File: src/rtl/wca_reg_pkg.sv
// Shared definitions for the wca register bank: write-mode encoding and the
// per-bit mode function used by the register cells and the host-bus model.
package wca_reg_pkg;

    typedef enum logic [1:0] {
        WR_WRITE = 2'd0,
        WR_SET   = 2'd1,
        WR_CLR   = 2'd2,
        WR_TGL   = 2'd3
    } wr_mode_e;

    // The modes are purely bitwise, so a single-bit form serves every width.
    function automatic logic apply_mode(input wr_mode_e mode,
                                        input logic     old_bit,
                                        input logic     op_bit);
        logic r;
        r = op_bit;
        case (mode)
            WR_WRITE: r = op_bit;
            WR_SET:   r = old_bit | op_bit;
            WR_CLR:   r = old_bit & ~op_bit;
            WR_TGL:   r = old_bit ^ op_bit;
        endcase
        return r;
    endfunction

endpackage

File: src/rtl/wca_reg_cell.sv
// One WIDTH-bit control register: mode-based update, self-clearing pulse bits
// and a one-cycle strobe when a write alters the stored value.
module wca_reg_cell
    import wca_reg_pkg::*;
#(
    parameter int unsigned      WIDTH      = 16,
    parameter logic [WIDTH-1:0] RESET_VAL  = '0,
    parameter logic [WIDTH-1:0] PULSE_MASK = '0
) (
    input  logic             Clock,
    input  logic             Aclr,
    input  logic             we,
    input  logic [1:0]       mode,
    input  logic [WIDTH-1:0] wdata,
    output logic [WIDTH-1:0] q,
    output logic             changed
);

    logic [WIDTH-1:0] nxt;

    always_comb begin
        nxt = '0;
        for (int unsigned b = 0; b < WIDTH; b++) begin
            nxt[b] = apply_mode(wr_mode_e'(mode), q[b], wdata[b]);
        end
    end

    // Pulse bits only survive a cycle in which this register is written.
    always_ff @(posedge Clock) begin
        if (Aclr) begin
            q       <= RESET_VAL & ~PULSE_MASK;
            changed <= 1'b0;
        end else if (we) begin
            q       <= nxt;
            changed <= (nxt != q);
        end else begin
            q       <= q & ~PULSE_MASK;
            changed <= 1'b0;
        end
    end

endmodule

File: src/rtl/wca_reg_bank.sv
// Bank of DEPTH control registers with address-decoded mode writes, a
// registered read port, flattened contents and per-register change strobes.
module wca_reg_bank
    import wca_reg_pkg::*;
#(
    parameter int unsigned      WIDTH      = 16,
    parameter int unsigned      DEPTH      = 8,
    parameter int unsigned      ADDR_W     = 3,
    parameter logic [WIDTH-1:0] RESET_VAL  = '0,
    parameter logic [WIDTH-1:0] PULSE_MASK = '0
) (
    input  logic                   Clock,
    input  logic                   Aclr,
    input  logic                   wr_en,
    input  logic [ADDR_W-1:0]      wr_addr,
    input  logic [1:0]             wr_mode,
    input  logic [WIDTH-1:0]       wr_data,
    input  logic                   rd_en,
    input  logic [ADDR_W-1:0]      rd_addr,
    output logic [WIDTH-1:0]       rd_data,
    output logic                   rd_valid,
    output logic [DEPTH*WIDTH-1:0] q_flat,
    output logic [DEPTH-1:0]       changed
);

    logic [WIDTH-1:0] q_arr [DEPTH];
    logic [WIDTH-1:0] rd_mux;

    // Exact-match decode: addresses at or beyond DEPTH select no cell.
    for (genvar i = 0; i < DEPTH; i++) begin : g_cell
        logic we;
        assign we = wr_en && (wr_addr == ADDR_W'(i));

        wca_reg_cell #(
            .WIDTH      (WIDTH),
            .RESET_VAL  (RESET_VAL),
            .PULSE_MASK (PULSE_MASK)
        ) u_cell (
            .Clock   (Clock),
            .Aclr    (Aclr),
            .we      (we),
            .mode    (wr_mode),
            .wdata   (wr_data),
            .q       (q_arr[i]),
            .changed (changed[i])
        );

        assign q_flat[i*WIDTH +: WIDTH] = q_arr[i];
    end

    always_comb begin
        rd_mux = '0;
        for (int unsigned i = 0; i < DEPTH; i++) begin
            if (rd_addr == ADDR_W'(i)) begin
                rd_mux = q_arr[i];
            end
        end
    end

    // Samples the pre-edge contents, so a same-cycle write reads as old data.
    always_ff @(posedge Clock) begin
        if (Aclr) begin
            rd_data  <= '0;
            rd_valid <= 1'b0;
        end else begin
            rd_valid <= rd_en;
            if (rd_en) begin
                rd_data <= rd_mux;
            end
        end
    end

endmodule

File: config.mk
export PLATFORM = asap7
export DESIGN_NAME = wca_reg_bank
export DESIGN_NICKNAME = d
export VERILOG_FILES = /design/src/rtl/wca_reg_pkg.sv /design/src/rtl/wca_reg_cell.sv /design/src/rtl/wca_reg_bank.sv
export SDC_FILE = /design/constraint.sdc
export NUM_CORES = 1
export LEC_CHECK = 0
export BUFFER_PORTS_ARGS = -buffer_cell BUFx4_ASAP7_75t_R
export CORE_MARGIN = 1
export CORE_UTILIZATION = 61
export CORNER = WC
export CTS_BUF_LIST = BUFx4_ASAP7_75t_R BUFx8_ASAP7_75t_R
export CTS_CLUSTER_SIZE = 8
export DETAILED_ROUTE_END_ITERATION = 16
export GPL_TIMING_DRIVEN = 0
export HOLD_SLACK_MARGIN = 6.0
export PLACE_DENSITY_LB_ADDON = 0.08
export SLEW_MARGIN = 10
export SYNTH_ARGS = -nofsm -noshare
export SYNTH_HDL_FRONTEND = slang
export SYNTH_SLANG_ARGS = --single-unit
File: constraint.sdc
# times in ps, capacitances in fF
create_clock -name Clock -period 520 [get_ports Clock]
set_clock_uncertainty 15 [all_clocks]
set_input_delay 26 -clock Clock [delete_from_list [all_inputs] [get_ports Clock]]
set_output_delay 26 -clock Clock [all_outputs]
set_load 0.5 [all_outputs]
# == Word-level counts from Yosys, hierarchy flattened ==
# Cells that the tools add are included.
# word_totals
reg_bits,153
input_bits,28
out_inout_bits,153
word_cells,606
# op_classes
eq_ne,25
mux,136
bitwise_logic,408
n_reduce_logical,19
# op_table
op,n
$pmux W1 S4,128
$and A1 B1 Y1,128
$mux W16,8
$ne A16 B16 Y1,8
$or A1 B1 Y1,128
$xor A1 B1 Y1,128
$eq A3 B3 Y1 const B,8
$not A1 Y1,24
$reduce_or A2 Y1,8
$eq A3 B2 Y1 const B,4
$logic_and A1 B1 Y1,8
$eq A3 B1 Y1 const B,2
$logic_not A3 Y1,2
$eq A2 B2 Y1 const B,2
$eq A2 B1 Y1 const B,1
$logic_not A2 Y1,1

# == Depth between registers and ports, before layout ==
# Gate-level depths: netlist (run 1).
# logic_depth
ltp_word,9
ltp_mapped,8
ltp_nobuf,5

# == By module ==
# Synthesis (run 1) repeated with hierarchy kept, for this count alone.
# hier_totals
cells_unflattened,1726
area_unflattened_um2,186.289
# modules_own_cells
mod,n_inst,cells_per_inst,area_each_um2,seq_area_each_um2
wca_reg_cell,8,186,19.887,4.957
wca_reg_bank,1,238,27.192,4.957

# == Worst setup path after synthesis (run 1) ==
# Ideal clock, no wire load.
# synth_timing
path_kind,register to register
startpoint,register g_cell[6].u_cell.q[0]
endpoint,register g_cell[6].u_cell.changed
setup_time_ps,7.9
arrival_ps,358.9
required_ps,497.1
slack_ps,138.2
path_stages_with_launch,7
path_buffers,1
period_less_slack_ps,381.8
cell_sequence,DFFHQNx1 AO22x1 AO221x1 OA21x2 OR4x1 OA211x2 BUFx6f
# synth_between
elab_chain_cells,3
word_cells_on_any_way,5
cone_classes,eq/ne (1); mux (1); bitwise (3)
# synth_lines
item,line_no,rtl
start: declaration,wca_reg_cell.sv:15,"output logic [WIDTH-1:0] q,"
start signal: assignment,wca_reg_cell.sv:31,q <= RESET_VAL & ~PULSE_MASK;
start signal: assignment,wca_reg_cell.sv:34,q <= nxt;
start signal: assignment,wca_reg_cell.sv:37,q <= q & ~PULSE_MASK;
"$xor A1 B1 Y1, or another cell as far along",wca_reg_pkg.sv:22,WR_TGL: r = old_bit ^ op_bit;
$pmux W1 S4,wca_reg_pkg.sv:18,case (mode)
$ne A16 B16 Y1 *,wca_reg_cell.sv:35,changed <= (nxt != q);
end signal: assignment,wca_reg_cell.sv:35,
end: declaration,wca_reg_cell.sv:16,output logic changed
# Every way passes the cells marked *; elsewhere a longest branch is shown, timed or not.
# A chain may end at the register's enable or synchronous reset.

# == Final worst setup path (run 1) ==
# layout_timing
startpoint,register g_cell[6].u_cell.q[12]
endpoint,register g_cell[6].u_cell.changed
# Same word-level chain as after synthesis.

==> results, run 1 <==
- For this block, wires on M2 add up to 2.13 mm.
- The floorplan step defined a die boundary enclosing 397 um^2.
- The flow ran to the end, and the final reports show no timing, DRC or antenna violations.
- In the synthesized netlist, the cells that appear most often are 185 x NAND2x1_ASAP7_75t_R, 184 x INVx1_ASAP7_75t_R, 153 x DFFHQNx1_ASAP7_75t_R.
- After the last flow step, the layout net total stands at 1851.
- Among all stages on the critical path, the largest delay is contributed by DFFHQNx1_ASAP7_75t_R.
- At the later pin of the worst-skew pair, clock insertion delay measures 127 ps.
- In this run the worst hold path is classified as in2reg.
- The worst hold path endpoint is rd_valid.
- Sequential elements use 22.7% of the synthesized area.
- The cell count after synthesis came out at 1624.
- The total number of yosys warnings is 1.
- The post-route setup TNS is 0 ps.
- The cell taking the most area after synthesis is DFFHQNx1_ASAP7_75t_R.
- Cells fill 69.8% of the core in the end.
- The critical path class is reg2reg.
- STA classifies the critical path startpoint as a flip-flop.
- The startpoint of the most critical register-to-register path is g_cell[6].u_cell.q[12].
- The cell family contributing the most delay on the critical path is compound AO/OA/AOI/OAI gates.
- The floorplan has 66 rows.
- After the first detailed-routing iteration, the DRC count stood at 658.
- In this run the most used layer during global routing was M2.
- During I/O placement, the number of pins put on the boundary was 181.
- The number of antenna cells inserted is 0.
- The slew at the pin closest to its max-slew limit is 207 ps.
- After clock tree synthesis, the flow added hold-fix buffers numbering 7.
- Counting instances, the worst hold path has a depth of 4.
- The number of fill cells is 1777.
- The share of synthesized registers carrying an async set or reset is 0%.
- Post-CTS timing repair inserted 0 buffers for setup.
- The post-layout minimum cycle time is 453 ps.
- Measured against its own limit, the worst slew margin works out to 35.4%.
- Setup repair after global routing left no endpoint under its margin.
- The maximum number of buffers from clock root to sink is 2.
- In this run the tool buffered the top-level ports with 173 buffer cells.
- The worst hold path begins at rd_en.
- The arrival time of data at the critical path endpoint is 559 ps.
- The primary flip-flop cell chosen by synthesis mapping is DFFHQNx1_ASAP7_75t_R.
- For this run, global-route usage on M3 was measured as 45.0%.
- When the netlist entered floorplanning its net count stood at 1652.
- The endpoint identified for the worst register-to-register timing path is g_cell[6].u_cell.changed.
- The region available for standard cell placement spans 319 um^2.
- Post-CTS repair changed the size of 0 cells.
- The number of library cell types mapped by synthesis is 36.
- Setup violations remaining at the end of the flow were counted as 0.
- The number of buffers and inverters on the critical path is 2.
- The mean instance size in the synthesized netlist is 0.121 um^2.
- The biggest cell delay along the critical path is 131 ps.
- The die span in x is 19.9 um.
- The most repeated cell in the gate-level netlist after synthesis is NAND2x1_ASAP7_75t_R.
- The number of global-route vias before repair is 16.7k.
- The share of final-layout standard cells stronger than drive strength 1 is 42.9%.
- The detailed placement HPWL is 6.04 mm.
- The number of buffers created by CTS is 17.
- By area the synthesized netlist is led by DFFHQNx1_ASAP7_75t_R 23%, OA222x2_ASAP7_75t_R 12%, AOI22x1_ASAP7_75t_R 9.4%, NAND2x1_ASAP7_75t_R 8.3%, NOR2x1_ASAP7_75t_R 6.3%.
- The routed via count divided by cell count is 10.2.
- The number of cells on the worst reg-to-reg path is 6.
- The most numerous cell on the critical path is AO22x1_ASAP7_75t_R.
- The area taken by multi-input logic gates is 128 um^2.
- Clock-pin slew was measured on the worst setup and hold paths at 27 ps.
- Entering global routing, the biggest net connects 17 pins.
- The post-synthesis cell area is 196 um^2.
- The M4 wire length is 1.86 mm.
- After detailed routing, the number of remaining DRC violations is 0.
- In this run the static leakage power is 3140 nW.
- The total wire length is 8.40 mm.
- The top cell type by area accounts for 22.7% of the synthesized area.
- The die is 19.9 um tall.
- The global-route track usage on M2 is 48.1%.
- At the end of routability-driven placement, the weighted congestion stood at 0.817.
- The type of destination of the critical path is a flip-flop.
- The fraction of M4 tracks used by global routing is 16.2%.
- Based on the critical path, the design can be clocked at up to 2210 MHz.
- The TritonCTS clock tree is done.
- The required arrival time at the worst endpoint is 625 ps.
- The number of clock sinks is 153.
- After routing the design area is 222 um^2.
- The detail route stage leaves a number of antenna-violating nets equal to 0.
- The routed design uses 3.56 mm of M3 wire.
- The layout overhead on the synthesized area is 13.4%.
- The number of hold-slack violations in the final timing report is 0.
- The slack of the worst reg-to-reg path is 67 ps.
- Registers take 44.6 um^2.
- The total vias in the final route is 20.1k.
- After global routing the overflow that remains totals 0.
- VDD sags by at most 1.67 mV.
- The tool flagged a number of max-cap violations equal to 0.
- The number of H-tree levels is 4.
- The ratio of final minimum period to clock period is 87.2%.
- The max-slew violation total from the final report is 0.
- The final routed wire length divided by cell count is 4.27 um.
- The first detailed-routing pass took 6 iterations.
- The starting density of the core is 61.6%.
- After synthesis the netlist holds a flip-flop and latch count of 153.
- The first-pass GRT wire length is 11.2 mm.
- The cell at the root of the clock tree is BUFx4_ASAP7_75t_R.
- Global routing consumed, over all layers together, 24.9% of the routing resources.
- The placed instances occupy a cell area of 218 um^2.
- Traced cell by cell, the critical path runs through INVx1 -> AO22x1 -> AO22x1 -> OR5x1 -> OA211x2 -> BUFx6f.
- For this design the ratio of total power to cell area is 3370 nW/um^2.
- Of all nets on the critical path, the largest fanout is 6.
[per-layer routing]
metal / part of all wire [%] / vias to the layer above
M4: 22 / 684
M6: 1.2 / 4
M5: 9.0 / 89
M7: 0 / -
M2: 25 / 9979
M3: 42 / 2992
M1: - / 6353
[cell usage in the layout (no fill, tap or decap), types with 20 or more instances in the layout]
cell / netlist / final
NAND2x1_ASAP7_75t_R: 185 / 185
INVx1_ASAP7_75t_R: 184 / 184
BUFx4_ASAP7_75t_R: 0 / 176
DFFHQNx1_ASAP7_75t_R: 153 / 153
BUFx2_ASAP7_75t_R: 134 / 141
NOR2x1_ASAP7_75t_R: 141 / 141
AND2x2_ASAP7_75t_R: 138 / 138
OA222x2_ASAP7_75t_R: 133 / 133
AOI22x1_ASAP7_75t_R: 126 / 126
AO22x1_ASAP7_75t_R: 75 / 75
OA21x2_ASAP7_75t_R: 42 / 42
OA211x2_ASAP7_75t_R: 35 / 35
OR3x1_ASAP7_75t_R: 30 / 30
BUFx3_ASAP7_75t_R: 29 / 29
AO21x1_ASAP7_75t_R: 27 / 27
AO221x1_ASAP7_75t_R: 26 / 26
OA22x2_ASAP7_75t_R: 25 / 25
AND4x1_ASAP7_75t_R: 21 / 21
OAI22x1_ASAP7_75t_R: 20 / 20
BUFx8_ASAP7_75t_R: 0 / 20
[area by class of cell]
cell class / count / share of cell area (%)
well taps: 132 / 1.73
plain buffers: 179 / 6.65
multi-input cells: 1104 / 57.7
clock buffers: 23 / 1.71
repair buffers: 180 / 8.17
inverters: 188 / 3.74
clock inverters: 7 / 0.236
flip-flops and latches: 153 / 20.1
[worst reg2reg max path: stages, from the launching register on]
cell	delay [ps]
DFFHQNx1_ASAP7_75t_R	131
INVx1_ASAP7_75t_R	51
AO22x1_ASAP7_75t_R	56
AO22x1_ASAP7_75t_R	42
OR5x1_ASAP7_75t_R	66
OA211x2_ASAP7_75t_R	57
BUFx6f_ASAP7_75t_R	30
[power breakdown]
part | leakage, nW | switching [mW] | internal, mW | total (mW)
logic | 2670 | 0.126 | 0.0897 | 0.219
registers | 395 | 0.0185 | 0.290 | 0.309
clock network | 78.7 | 0.108 | 0.114 | 0.222
[how the worst max path moves through the flow]
stage | startpoint | end | slack [ps] | cells after the start
3_5_place_dp | wr_data[3] | g_cell[7].u_cell.q[3] | 45 | 7
3_3_place_gp | wr_data[3] | g_cell[1].u_cell.q[3] | 52 | 7
5_1_grt | g_cell[6].u_cell.q[12] | g_cell[6].u_cell.changed | 71 | 6
2_1_floorplan | g_cell[6].u_cell.q[0] | g_cell[6].u_cell.changed | 138 | 6
6_report | g_cell[6].u_cell.q[12] | g_cell[6].u_cell.changed | 67 | 6
4_1_cts | g_cell[6].u_cell.q[12] | g_cell[6].u_cell.changed | 83 | 6
[flip-flops by register name, summed over array words and instances, names as in the netlist]
register               cells
rd_valid                   1
g_cell.u_cell.q          128
g_cell.u_cell.changed      8
rd_data                   16
[through the flow]
step           instances  total power [mW]  setup slack, ps  hold slack (ps)
3_3_place_gp        1929             0.524             52.3             74.7
4_1_cts             1966             0.735             83.0             6.80
2_1_floorplan       1624             0.461              138             54.0
3_5_place_dp        1929             0.526             45.5             76.4
6_report            1966             0.750             66.6             11.2
5_1_grt             1966             0.755             70.7             9.48
[cell families (layout without fill, tap and decap cells)]
logic type,after synthesis,in the layout,share of synthesized area (%)
compound gates,545,545,40.0
buf+inv,367,577,11.8
flops,153,153,22.7
simple gates,559,559,25.5
Note: power is estimated with default switching activity, not from simulation.
==> run 2: changes to the inputs <==
- clock period: 520 -> 455 ps (I/O delays scaled with it)
==> run 2 against run 1 <==
Against the previous run:
- non-clock buffer count is 2 higher
- the flow now finishes with violations (negative setup slack)
- critical endpoint unchanged
- critical path depth did not move
- register-to-register slack lost 67 ps
- cell count rose by 0.10%
- maximum frequency fell by 0.35%
==> results, run 2 (synthesis results as in run 1) <==
- The count of maximum capacitance violations is 0.
- At the pin with the least slew margin, the transition time is 203 ps.
- The largest registers in the layout are g_cell.u_cell.q x128, rd_data x16, g_cell.u_cell.changed x8.
- The internal power is 564 uW.
- The relative slew slack is 36.7%.
- The post-route standard cell area excluding fillers is 223 um^2.
- The length of the first detailed-routing pass in iterations is 5.
- The arrival time of data at the critical path endpoint is 558 ps.
- The cell depth of the worst hold path is 5.
- The starting density of the core is 61.6%.
- The weighted congestion at the end of routability-driven global placement is 0.817.
- Following the worst setup path forward leads to its endpoint at g_cell[6].u_cell.changed.
- The TritonCTS clock tree is done.
- The type of destination of the critical path is a flip-flop.
- The register with the most flip-flops in the layout has 128 of them.
- The first-pass GRT wire length is 11.2 mm.
- From synthesis to final layout, the design area changed by 13.5%.
- After filler insertion, the fill cell instance count of the layout stands at 1778.
- The final reports fail on negative setup slack.
- The number of hold-slack violations in the final timing report is 0.
- The maximum number of buffers from clock root to sink is 2.
- The total vias in the final route is 20.3k.
- The wire-length estimate of the detail-placed layout is 6.04 mm.
- The floorplan die height is 19.9 um.
- Of the cells placed in the final design, the portion with a size suffix greater than 1 is 43.0%.
- The min-delay analysis places its worst path in the category in2reg.
- The final routed DRC violation total is 0.
- The clock network power share is 29.7%.
- In this run the horizontal extent of the chip is 19.9 um.
- The die covers 397 um^2.
- The repair_antennas step left the layout with diodes totalling 0.
- The setup check on the worst reg-to-reg path leaves a slack of -0.03 ps.
- The core area is 319 um^2.
- The clock latency on the worst-skew pair is 125 ps.
- The number of clock sinks is 153.
- The number of global-route vias before repair is 16.7k.
- The finished layout holds 1968 standard cells, fillers aside.
- The library cells used most frequently in the layout, excluding fill and tap cells, are 185 x NAND2x1_ASAP7_75t_R, 184 x INVx1_ASAP7_75t_R, 176 x BUFx4_ASAP7_75t_R.
- Buffers inserted during clock tree synthesis total 17.
- For this design the static power due to leakage is 3140 nW.
- The share of total power consumed by net switching is 33.8%.
- Sequential cells account for 41.2% of the total power.
- Clock-pin slew was measured on the worst setup and hold paths at 27 ps.
- The cell at the root of the clock tree is BUFx4_ASAP7_75t_R.
- Setup repair after global routing left no endpoint under its margin.
- The final layout contains 1853 nets.
- The worst register-to-register path ends at g_cell[6].u_cell.changed.
- IR analysis of the VDD net gives a maximum drop of 1.91 mV.
- The total I/O pin count is 181.
- The iteration-0 DRC count of the detailed router is 632.
- The analysis attributes to net switching a power of 290 uW.
- The number of cell rows is 66.
- The startpoint of the most critical register-to-register path is g_cell[6].u_cell.q[12].
- The ratio of final minimum period to clock period is 100%.
- The post-route core utilization is 69.9%.
- The critical path class is reg2reg.
- After routing, the total negative slack on setup checks comes to -0.0328 ps.
- The number of nets still failing antenna checks after routing is 0.
- For this design the ratio of total power to cell area is 3850 nW/um^2.
- The library cell used most frequently in the layout, excluding fill and tap cells, is NAND2x1_ASAP7_75t_R.
- The post-placement cell count is 1929.
- Summing all placed instances gives a cell area of 218 um^2.
- The worst setup path is launched from a flip-flop.
- The post-layout minimum cycle time is 455 ps.
- The most flop-heavy register is g_cell.u_cell.q.
- The max-slew violation total from the final report is 0.
- Across all setup checks in the final design, the least slack found is -0.0328 ps.
- Port buffering added 173 buffers.
- The flow ran to the end, but the final reports show violations.
- Along the worst path, the maximum fanout reaches 6.
- After detailed routing, the total wire length is 8.41 mm.
- The pin count of the biggest net entering global routing is 17.
- The required arrival time at the worst endpoint is 558 ps.
- The achievable clock frequency is 2200 MHz.
- The most critical setup path has its startpoint at g_cell[6].u_cell.q[12].
- Setup violations remaining at the end of the flow were counted as 1.
- The worst reg2reg path depth is 6.
- For this run, the total global-route usage over all layers was measured as 24.9%.
- The number of gates resized after cts is 0.
- Prior to clock tree synthesis, the placed netlist has a worst setup slack of -16.3 ps.
- Hold timing on the final database bottoms out at a slack of 13.2 ps.
- The power share of the combinational group is 29.2%.
- The global route total overflow is 0.
- The number of H-tree levels is 4.
- Dividing the detail-routed wire length by the instance count gives 4.27 um.
- The routed via count divided by cell count is 10.3.
- The final total power is 857 uW.
==> run 2: power groups by stage <==
stage | clock network (mW) | logic (mW) | registers [mW]
2_1_floorplan | 0 | 0.170 | 0.356
3_3_place_gp | 0 | 0.237 | 0.362
3_5_place_dp | 0 | 0.239 | 0.362
4_1_cts | 0.249 | 0.240 | 0.351
5_1_grt | 0.259 | 0.251 | 0.352
6_report | 0.254 | 0.250 | 0.353
==> run 2: layer usage <==
layer / vias up / track usage, % / wire (um)
M1: 6357 / - / -
M7: - / 0 / 2
M3: 2948 / 45.0 / 3530
M4: 694 / 16.1 / 1850
M2: 10200 / 48.2 / 2150
M6: 2 / 1.33 / 105
M5: 103 / 13.8 / 774
==> run 2: worst min path at each step <==
stage,end,start,slack [ps]
2_1_floorplan,rd_data[11],Aclr,51
3_3_place_gp,rd_data[9],rd_data[9],75
3_5_place_dp,rd_data[3],rd_data[3],76
4_1_cts,rd_data[6],Aclr,9
5_1_grt,rd_data[6],Aclr,11
6_report,rd_data[2],Aclr,13
==> run 2: cell type report <==
cell class	instances	area (um^2)	share of cell area, %
plain buffers	179	14.8	6.64
clock buffers	23	3.81	1.71
clock inverters	7	0.525	0.236
inverters	188	8.31	3.73
multi-input cells	1104	128	57.7
flip-flops and latches	153	44.6	20.0
well taps	132	3.85	1.73
repair buffers	182	18.3	8.23
==> run 2: timing repair <==
item | in CTS | in global routing
hold buffers | 9 | 0
endpoints found under the hold margin | 14 | 0
setup buffers | 0 | 0
==> run 2: critical path, stage by stage, from the launching register on <==
cell,delay [ps]
DFFHQNx1_ASAP7_75t_R,132
INVx1_ASAP7_75t_R,52
AO22x1_ASAP7_75t_R,56
AO22x1_ASAP7_75t_R,42
OR5x1_ASAP7_75t_R,66
OA211x2_ASAP7_75t_R,56
BUFx6f_ASAP7_75t_R,29
==> run 3: changes to the inputs <==
- PLACE_DENSITY: default -> 0.81
- PLACE_DENSITY_LB_ADDON: 0.08 -> default
==> run 3 against run 2 <==
Against the previous run:
- the run still ends with negative setup slack unresolved
- sequential power barely moved
- count of clock-buffer cells in the layout grew 1
- cell count rose by 0.10%
==> results, run 3 (synthesis results as in run 1) <==
- After the first detailed-routing iteration, the DRC count stood at 814.
- Subtracting the final worst setup slack from the clock period gives 458 ps.
- The number of hold-slack violations in the final timing report is 0.
- The total track usage is 24.8%.
- Summed over all nets, the half-perimeter wirelength after detailed placement is 6.01 mm.
- The final critical path takes up 101% of the cycle.
- Derived from the worst setup path, the maximum achievable clock frequency is 2180 MHz.
- The layout overhead on the synthesized area is 13.6%.
- Of the cells placed in the final design, the portion with a size suffix greater than 1 is 43.0%.
- Across all register-to-register paths, the minimum setup slack is -3 ps.
- Once detail routing completed, the nets flagged for antenna violations numbered 0.
- For this design, the sink count on the clock tree is 153.
- The worst hold margin is 12.0 ps.
- The length of the first detailed-routing pass in iterations is 7.
- Leaving out fill and tap cells, the most frequent cell in the layout is NAND2x1_ASAP7_75t_R.
- The total vias in the final route is 20.3k.
- The run finished, with violations left.
- For the pin with the worst max-slew slack, the measured transition is 199 ps.
- The die covers 397 um^2.
- The number of port buffers is 173.
- The worst-case IR drop observed on VDD is 1.94 mV.
- The register clock-pin slew on the reported worst setup and hold paths is 28 ps.
- For this run the aggregate overflow at the end of global routing stands at 0.
- Adding up every negative setup slack in the final design gives -2.98 ps.
- 181 I/O pins were placed.
- The cell at the root of the clock tree is BUFx4_ASAP7_75t_R.
- The number of fill cells is 1728.
- The core region is 319 um^2.
- The first global-routing pass estimated 11.2 mm of wire.
- The number of cell rows is 66.
- The clock reaches the later pin of the worst-skew pair after 125 ps.
- Following the worst setup path forward leads to its endpoint at g_cell[6].u_cell.changed.
- The worst reg2reg path depth is 6.
- The M2 layer wirelength in the final routing is 2.10 mm.
- The M4 wire length is 1.87 mm.
- The number of global-route vias before repair is 16.9k.
- The number of buffers created by CTS is 17.
- The total wire length is 8.34 mm.
- Routability-driven placement finished with a final weighted congestion of 0.838.
- In this run the static leakage power is 3150 nW.
- The flip-flop count of the largest register, all copies and words added is 128.
- Summed over all nets, wire length on M3 after detailed routing comes to 3.50 mm.
- In this run the post-CTS setup repair buffer count came out at 0.
- In the layout the commonest cells are 185 x NAND2x1_ASAP7_75t_R, 184 x INVx1_ASAP7_75t_R, 176 x BUFx4_ASAP7_75t_R.
- The number of H-tree levels is 4.
- After the last flow step, the layout net total stands at 1853.
- The largest registers in the layout are g_cell.u_cell.q x128, rd_data x16, g_cell.u_cell.changed x8.
- The final count of negative-setup-slack endpoints is 1.
- By startpoint and endpoint, the worst setup path is classified as reg2reg.
- TritonCTS built the clock tree.
- The max-slew violation total from the final report came to 0.
- Headroom to the max-slew limit came out at 37.9%.
- The starting density of the core is 61.6%.
- The post-route worst setup slack is -2.98 ps.
- Entering global routing, the biggest net connects 17 pins.
- The routed via count divided by cell count is 10.3.
- More flip-flops sit in one register than any other, and that register is g_cell.u_cell.q.
- The kind of path behind the tightest hold check is in2reg.
- The launch point of the critical path is g_cell[6].u_cell.q[12].
- The worst setup path is captured at a flip-flop.
- In this run the deepest clock path goes through 2 buffers.
- The hold-fix buffer count after cts is 9.
- The checks that failed: negative setup slack.
- For this design the ratio of total power to cell area is 3860 nW/um^2.
- The final routed wire length divided by cell count is 4.23 um.
- After detailed routing, no signal wire sits above M7.
- The required arrival time at the worst endpoint is 557 ps.
- The final routed DRC violation total is 0.
- OpenSTA, run right after detailed placement, puts the worst setup slack at -13.4 ps.
- The number of gates resized after cts is 0.
- The floorplan die height is 19.9 um.
- The number of antenna cells inserted is 0.
- For the worst setup path, the data arrival time is 560 ps.
- Counting instances, the worst hold path has a depth of 5.
- Setup repair after global routing left no endpoint under its margin.
- The largest fanout of any net on the critical path is 6.
- The startpoint identified for the worst register-to-register timing path is g_cell[6].u_cell.q[12].
- The die is 19.9 um wide.
- The worst register-to-register path ends at g_cell[6].u_cell.changed.
- Max-cap violations in this run came to 0.
- The worst setup path is launched from a flip-flop.
run 3: changes by cell type in the layout (fill, tap and decap cells not counted), sizes merged:
cell,previous run,this run
BUF,384,385
INV,195,196
run 3: metrics by stage:
stage / utilization (%) / total power, mW / cells / cell area (um^2)
after floorplan: - / 0.526 / 1624 / 196
after global placement: 68.3 / 0.598 / 1929 / 218
after detailed placement: 68.3 / 0.600 / 1929 / 218
after CTS: 69.9 / 0.843 / 1970 / 223
after global routing: 69.9 / 0.864 / 1970 / 223
final: 69.9 / 0.859 / 1970 / 223
run 3: how the worst min path moves through the flow:
stage | slack (ps) | to | start
2_1_floorplan | 51 | rd_data[11] | Aclr
3_3_place_gp | 74 | rd_data[5] | rd_data[5]
3_5_place_dp | 75 | rd_data[11] | rd_data[11]
4_1_cts | 8 | rd_data[2] | Aclr
5_1_grt | 10 | rd_data[11] | Aclr
6_report | 12 | rd_data[9] | Aclr
run 3: power by group:
| part | leakage (nW) | switching [mW] | total, mW | internal (mW) |
|---|---|---|---|---|
| registers | 395 | 0.0212 | 0.353 | 0.331 |
| clock network | 81.0 | 0.121 | 0.257 | 0.135 |
| logic | 2670 | 0.144 | 0.249 | 0.103 |
run 3: metal layers:
metal  vias to the layer above  track usage, %
M1                        6359               -
M2                       10200            47.6
M3                        2881            44.9
M4                         774            16.9
M5                         111            12.6
M6                           8           0.828
M7                           -           0.390
run 3: layout make-up:
| class | count | area, um^2 | share of cell area, % |
|---|---|---|---|
| clock buffer | 24 | 3.98 | 1.79 |
| clock inverter | 8 | 0.510 | 0.229 |
| sequential | 153 | 44.6 | 20.0 |
| buffer | 179 | 14.8 | 6.64 |
| inverter | 188 | 8.31 | 3.73 |
| timing repair buffer | 182 | 18.3 | 8.22 |
| multi-input combinational | 1104 | 128 | 57.6 |
| tap | 132 | 3.85 | 1.73 |
run 3: worst max-delay path, cell delays in order (launching register included):
cell,delay [ps]
DFFHQNx1_ASAP7_75t_R,128
INVx1_ASAP7_75t_R,53
AO22x1_ASAP7_75t_R,56
AO22x1_ASAP7_75t_R,42
OR5x1_ASAP7_75t_R,66
OA211x2_ASAP7_75t_R,60
BUFx6f_ASAP7_75t_R,31
